### src/rtl/lfsr_sched_pkg.sv
// Shared types and constants for the LED LFSR sequencer.

package lfsr_sched_pkg;

    typedef enum logic [1:0] {
        StLoad,
        StIdle,
        StRun,
        StStep
    } state_e;

    localparam logic [4:0] DefaultSeed = 5'b00001;

endpackage

### src/rtl/lfsr_sched_edge.sv
// Rising-edge detector on a conditioned button level.
// The previous-level register resets high so a button held through reset gives no edge.

module lfsr_sched_edge (
    input  logic clk_i,
    input  logic reset_i,
    input  logic btn_i,
    output logic edge_o
);

    logic prev_q;

    always_ff @(posedge clk_i or posedge reset_i) begin
        if (reset_i) begin
            prev_q <= 1'b1;
        end else begin
            prev_q <= btn_i;
        end
    end

    assign edge_o = btn_i & ~prev_q;

endmodule

### src/rtl/lfsr_sched.sv
// LFSR sequencer: run/pause, single-step and reseed control with a RUN-mode prescaler.
// Define LFSR_SCHED_LOCKUP_DETECT_EN to reload the seed when the LFSR is seen all-zero.

module lfsr_sched
    import lfsr_sched_pkg::*;
#(
    parameter int unsigned      PRESCALE_W = 22,
    parameter int unsigned      WIDTH      = 5,
    parameter logic [WIDTH-1:0] SEED       = WIDTH'(DefaultSeed),
    parameter int unsigned      STEPS_W    = 8
) (
    input  logic               clk_i,
    input  logic               reset_i,
    input  logic               run_btn_i,
    input  logic               step_btn_i,
    input  logic               seed_btn_i,
    input  logic [WIDTH-1:0]   lfsr_data_i,
    output logic               lfsr_en_o,
    output logic               lfsr_load_o,
    output logic [WIDTH-1:0]   lfsr_seed_o,
    output logic               running_o,
    output logic [STEPS_W-1:0] steps_o,
    output logic               lockup_o
);

    logic run_edge, step_edge, seed_edge;

    lfsr_sched_edge u_run_edge (
        .clk_i   (clk_i),
        .reset_i (reset_i),
        .btn_i   (run_btn_i),
        .edge_o  (run_edge)
    );

    lfsr_sched_edge u_step_edge (
        .clk_i   (clk_i),
        .reset_i (reset_i),
        .btn_i   (step_btn_i),
        .edge_o  (step_edge)
    );

    lfsr_sched_edge u_seed_edge (
        .clk_i   (clk_i),
        .reset_i (reset_i),
        .btn_i   (seed_btn_i),
        .edge_o  (seed_edge)
    );

    state_e                state_q, state_d;
    logic                  resume_q, resume_d;
    logic [PRESCALE_W-1:0] presc_q, presc_d;
    logic                  tick_q, tick_d;
    logic [STEPS_W-1:0]    steps_q, steps_d;
    logic                  lockup_q, lockup_d;
    logic                  lock_hit;
    logic                  en;

`ifdef LFSR_SCHED_LOCKUP_DETECT_EN
    assign lock_hit = (state_q != StLoad) && (lfsr_data_i == '0);
`else
    logic unused_data;
    assign lock_hit    = 1'b0;
    assign unused_data = ^lfsr_data_i;
`endif

    always_comb begin
        state_d  = state_q;
        resume_d = resume_q;
        presc_d  = presc_q;
        tick_d   = 1'b0;

        unique case (state_q)
            StLoad: state_d = resume_q ? StRun : StIdle;
            StIdle: begin
                if (seed_edge) begin
                    state_d  = StLoad;
                    resume_d = 1'b0;
                end else if (run_edge) begin
                    state_d = StRun;
                end else if (step_edge) begin
                    state_d = StStep;
                end
            end
            StRun: begin
                if (seed_edge) begin
                    state_d  = StLoad;
                    resume_d = 1'b1;
                end else if (run_edge) begin
                    state_d = StIdle;
                end
            end
            StStep:  state_d = StIdle;
            default: state_d = StLoad;
        endcase

        if (lock_hit) begin
            state_d  = StLoad;
            resume_d = (state_q == StRun);
        end

        // Prescaler only moves on RUN cycles that stay in RUN, so a pause keeps its phase
        // and an exit edge suppresses the wrap strobe.
        if (state_q == StLoad) begin
            presc_d = '0;
        end else if (state_q == StRun && state_d == StRun) begin
            presc_d = presc_q + 1'b1;
            tick_d  = &presc_q;
        end
    end

    assign en = tick_q | (state_q == StStep);

    always_comb begin
        steps_d  = steps_q;
        lockup_d = lockup_q | lock_hit;
        if (state_q == StLoad) begin
            steps_d = '0;
        end else if (en) begin
            steps_d = steps_q + 1'b1;
        end
    end

    always_ff @(posedge clk_i or posedge reset_i) begin
        if (reset_i) begin
            state_q  <= StLoad;
            resume_q <= 1'b0;
            presc_q  <= '0;
            tick_q   <= 1'b0;
            steps_q  <= '0;
            lockup_q <= 1'b0;
        end else begin
            state_q  <= state_d;
            resume_q <= resume_d;
            presc_q  <= presc_d;
            tick_q   <= tick_d;
            steps_q  <= steps_d;
            lockup_q <= lockup_d;
        end
    end

    assign lfsr_en_o   = en;
    assign lfsr_load_o = (state_q == StLoad);
    assign lfsr_seed_o = SEED;
    assign running_o   = (state_q == StRun);
    assign steps_o     = steps_q;
    assign lockup_o    = lockup_q;

endmodule

### config.mk
export PLATFORM = asap7
export DESIGN_NAME = lfsr_sched
export DESIGN_NICKNAME = d
export VERILOG_FILES = /design/src/rtl/lfsr_sched_pkg.sv /design/src/rtl/lfsr_sched_edge.sv /design/src/rtl/lfsr_sched.sv
export SDC_FILE = /design/constraint.sdc
export NUM_CORES = 1
export LEC_CHECK = 0
export BUFFER_PORTS_ARGS = -buffer_cell BUFx2_ASAP7_75t_R
export CAP_MARGIN = 5
export CORE_MARGIN = 1
export CORE_UTILIZATION = 40
export CORNER = BC
export CTS_CLUSTER_DIAMETER = 25
export DETAILED_ROUTE_END_ITERATION = 8
export GPL_ROUTABILITY_DRIVEN = 0
export HOLD_SLACK_MARGIN = 15.0
export PLACE_DENSITY_LB_ADDON = 0.2
export SYNTH_ARGS = -nofsm -noshare
export SYNTH_HDL_FRONTEND = slang
export SYNTH_HIERARCHICAL = 1
export SYNTH_MINIMUM_KEEP_SIZE = 0
export SYNTH_SLANG_ARGS = --single-unit
### constraint.sdc
# times in ps, capacitances in fF
create_clock -name clk_i -period 390 [get_ports clk_i]
set_clock_uncertainty 20 [all_clocks]
set_input_delay 39 -clock clk_i [delete_from_list [all_inputs] [get_ports clk_i]]
set_output_delay 39 -clock clk_i [all_outputs]
set_load 0.5 [all_outputs]
==> metrics.md <==
| Metric | Value |
|---|---|
| # DRC | `0` |
| Cells after Synth | `236` |
| Die width | `10.98 um` |
| Reg2reg end | `presc_q[5]` |
| RR Startpoint | `presc_q[0]` |
| Simple-Gate Fraction of Synth Area | `26.41%` |
| Flops & latches, synth | `37` |
| Post_cts resized | `0` |
| CP max-delay cell | `OR5x1` |
| Reg power frac | `39.4%` |
| Reg2Reg Setup Slack | `108 ps` |
| Sequential fraction of the synthesis area | `43.51%` |
| Final Slew Violations | `0` |
| All-Layer GR Usage | `5.767%` |
| Number of global-route vias before repair | `2091` |
| WL final | `549 um` |
| # IOs | `27` |
| CP Launch Point | `presc_q[0]` |
| Placed Cells | `338` |
| Sink Count | `37` |
| Final nets | `308` |
| Final hold vios | `0` |
| Worst Path Required | `397 ps` |
| RSZ-0062 raised after global routing | `no` |
| Worst Hold Class | `input port to asynchronous set/reset pin` |
| Antenna Nets Post-Route | `0` |
| Initial DRC count | `42` |
| Non-Filler Instances | `363` |
| Crit path to | `presc_q[5]` |
| Worst Setup End Kind | `flop` |
| Routed wire length per instance | `1.512 um` |
| Crit path DAT | `288 ps` |
| Clk network pwr share | `23.7%` |
| CTS clk-pin slew, worst paths | `26 ps` |
| Status | `finished clean` |
| Pwr Density | `9180 nW/um^2` |
| Count of cell types in the netlist | `33` |
| Cts hold-fix bufs | `17` |
| Placeable Area | `76.98 sq um` |
| Largest family of logic cells by synthesized area | `simple AND/OR/NAND/NOR gates` |
| Tmin final | `281.7 ps` |
| Largest net degree at the start of global routing | `35` |
| Critical path cell sequence | `OR4x1, OR5x1, XOR2x2, AND2x2` |
| PortBufs | `15` |
| Fillers | `443` |
| Skew-Pair Late Insertion Delay | `39 ps` |
| Drt via density | `6.264` |
| Synth warn | `35` |
| Starting Density | `41.87%` |
| Worst Path Buf+Inv | `0` |
| Vias | `2274` |
| Antenna cell count | `0` |
| Post-CTS Setup Inserts | `0` |
| Top delay family on crit path | `simple AND/OR/NAND/NOR gates` |
| Internal power | `198.2 uW` |
| Area fraction in compound gates after synthesis | `18.36%` |
| Sw Pwr | `146.3 uW` |
| Final instance area | `37.53 sq um` |
| Adder-cell share of the synthesized area | `0%` |
| Sw frac | `42.46%` |
| Final setup vio count | `0` |
| R2R cell count | `4` |
| Share of layout cells above drive strength 1 | `28.76%` |
| XOR/XNOR share of the synthesized area | `1.990%` |
| Combinational share of power | `36.9%` |
| Max-Cap Viols | `0` |
| TritonCTS Buffers | `5` |
| Syn Area/Cell | `0.1366 sq um` |
| Htree depth | `2` |
| Mapped cell area | `32.24 sq um` |
| Worst VDD drop | `2.555 mV` |
| Deepest clock path buffer count | `2` |
| DIE AREA | `120.5 sq um` |
| Hpwl dp | `374.2 um` |
| Root Driver | `BUFx2` |
| F_max | `3549 MHz` |
| Slew headroom | `34.04%` |
| Vert. Die Dim | `10.98 um` |
| Crit Path Category | `flop to flop` |
| Placed cell area | `35.60 sq um` |
| Period utilisation layout | `72.24%` |
| First-pass GRT wire length | `933 um` |
| Congestion Overflow GR | `0` |
| Stages on worst setup path | `4` |
| CTS tree | `built` |
| CP peak stage delay | `83 ps` |
| Setup TNS Final | `0 ps` |
| Leakage | `16.77 nW` |
| Slew @ Worst Pin | `211.1 ps` |
| Rows | `32` |
| Syn-to-layout area delta | `16.42%` |
| CP startpoint kind | `flop` |
| Critical Path Fanout Max | `21` |
| First-pass DRT Iterations | `3` |
[area by class of cell]
type | count | area [sq um] | share of cell area [%]
repair buffers | 33 | 2.420 | 6.449
multi-input cells | 142 | 15.08 | 40.17
clock buffers | 7 | 0.6124 | 1.632
clock inverters | 1 | 0.07290 | 0.1943
flip-flops and latches | 37 | 14.03 | 37.37
tie cells | 43 | 1.881 | 5.012
well taps | 64 | 1.866 | 4.973
inverters | 36 | 1.575 | 4.196
[cells in the mapped netlist, drive strengths merged]
| library cell | number | share of area (%) |
|---|---|---|
| OA21 | 9 | 2.8 |
| OR4 | 8 | 2.5 |
| NAND2 | 4 | 1.1 |
| BUF | 16 | 4.2 |
| XOR2 | 1 | 0.50 |
| TIELO | 1 | 0.14 |
| AND5 | 4 | 1.4 |
| OA31 | 2 | 1.4 |
| AO32 | 2 | 0.72 |
| AOI211 | 1 | 0.54 |
| OA222 | 1 | 0.54 |
| OA211 | 7 | 2.5 |
| OR3 | 13 | 3.5 |
| AO22 | 1 | 0.41 |
| AND4 | 4 | 1.3 |
| NOR3 | 6 | 3.0 |
| OAI21 | 8 | 2.9 |
| INV | 36 | 4.9 |
| NOR2 | 12 | 3.3 |
| OR5 | 6 | 2.2 |
| AO31 | 1 | 0.72 |
| AND3 | 7 | 1.9 |
| DFFASRHQN | 37 | 44 |
| AOI21 | 1 | 0.36 |
| XNOR2 | 3 | 1.5 |
| AO21 | 20 | 5.4 |
| OR2 | 8 | 2.2 |
| AND2 | 13 | 4.1 |
| TIEHI | 4 | 0.54 |
[stage by stage]
| stage | total power, mW | hold WS (ps) | utilization (%) | setup WS (ps) |
|---|---|---|---|---|
| 6_report | 0.3445 | 22.94 | 48.75 | 108.3 |
| 5_1_grt | 0.3597 | 22.55 | 48.75 | 100.0 |
| 4_1_cts | 0.3477 | 21.72 | 48.75 | 109.5 |
| 3_5_place_dp | 0.2632 | 21.38 | 46.25 | 114.5 |
| 3_3_place_gp | 0.2629 | 21.05 | 46.25 | 114.8 |
| 2_1_floorplan | 0.2482 | 3.164 | - | 170.5 |
[power by group through the flow]
stage	clock network, mW	registers [mW]	logic [mW]
floorplan	0	0.120	0.128
global placement	0	0.139	0.124
detailed placement	0	0.139	0.124
CTS	0.0839	0.136	0.128
global route	0.0870	0.138	0.135
finish	0.0816	0.136	0.127
[metal layers]
layer	GRT usage, %	vias up	wire (um)	part of all wire, %
M4	2.147	14	36	6.6
M7	0	-	0	0
M5	1.509	0	12	2.2
M3	11.59	100	274	50
M2	12.90	1277	225	41
M6	0	0	0	0
M1	-	883	-	-
[worst min-delay path by stage]
stage                         end  slack, ps
5_1_grt         u_run_edge/prev_q         23
3_3_place_gp   u_seed_edge/prev_q         21
4_1_cts         u_run_edge/prev_q         22
3_5_place_dp   u_step_edge/prev_q         21
6_report        u_run_edge/prev_q         23
2_1_floorplan   u_run_edge/prev_q          3
[state kept, by name, indices dropped and copies added, names as in the netlist]
register / count
presc_q: 22
steps_o: 8
state_q: 2
resume_q: 1
tick_q: 1
u_run_edge/prev_q: 1
u_seed_edge/prev_q: 1
u_step_edge/prev_q: 1
[tightest hold or removal path, stage by stage]
cell and delay (ps):
BUFx2 10, BUFx2 12, BUFx2 12, BUFx2 13, BUFx2 14, INVx1 7
[logic make-up (layout without fill, tap and decap cells)]
logic type                count (synthesis)  count (layout)
and+or+nand+nor                          85              85
xor gates and xnor gates                  4               4
other                                     5              43
AOI/OAI and AO/OA                        53              53
buffers and inverters                    52              77
DFF                                      37              37
[layout by cell type (no fill, tap or decap)]
cell type / instances
DFFASRHQNx1: 37
NOR3x1: 6
TIEHIx1: 38
INVx3: 1
OR3x1: 13
BUFx3: 1
AND2x2: 10
OA21x2: 9
OA211x2: 7
XNOR2x2: 3
OA31x2: 2
OA222x2: 1
TIELOx1: 5
INVx1: 36
AO31x2: 1
XOR2x2: 1
AO21x1: 20
AND5x1: 4
AO22x1: 1
AND3x1: 7
AND4x1: 4
BUFx2: 38
NOR2x1: 12
OR5x1: 6
OR4x1: 8
NAND2x1: 4
BUFx8: 1
OR2x2: 8
AOI21x1: 1
AOI211x1: 1
AO32x1: 2
AND2x4: 3
OAI21x1: 8
(Power assumes the default switching activity.)
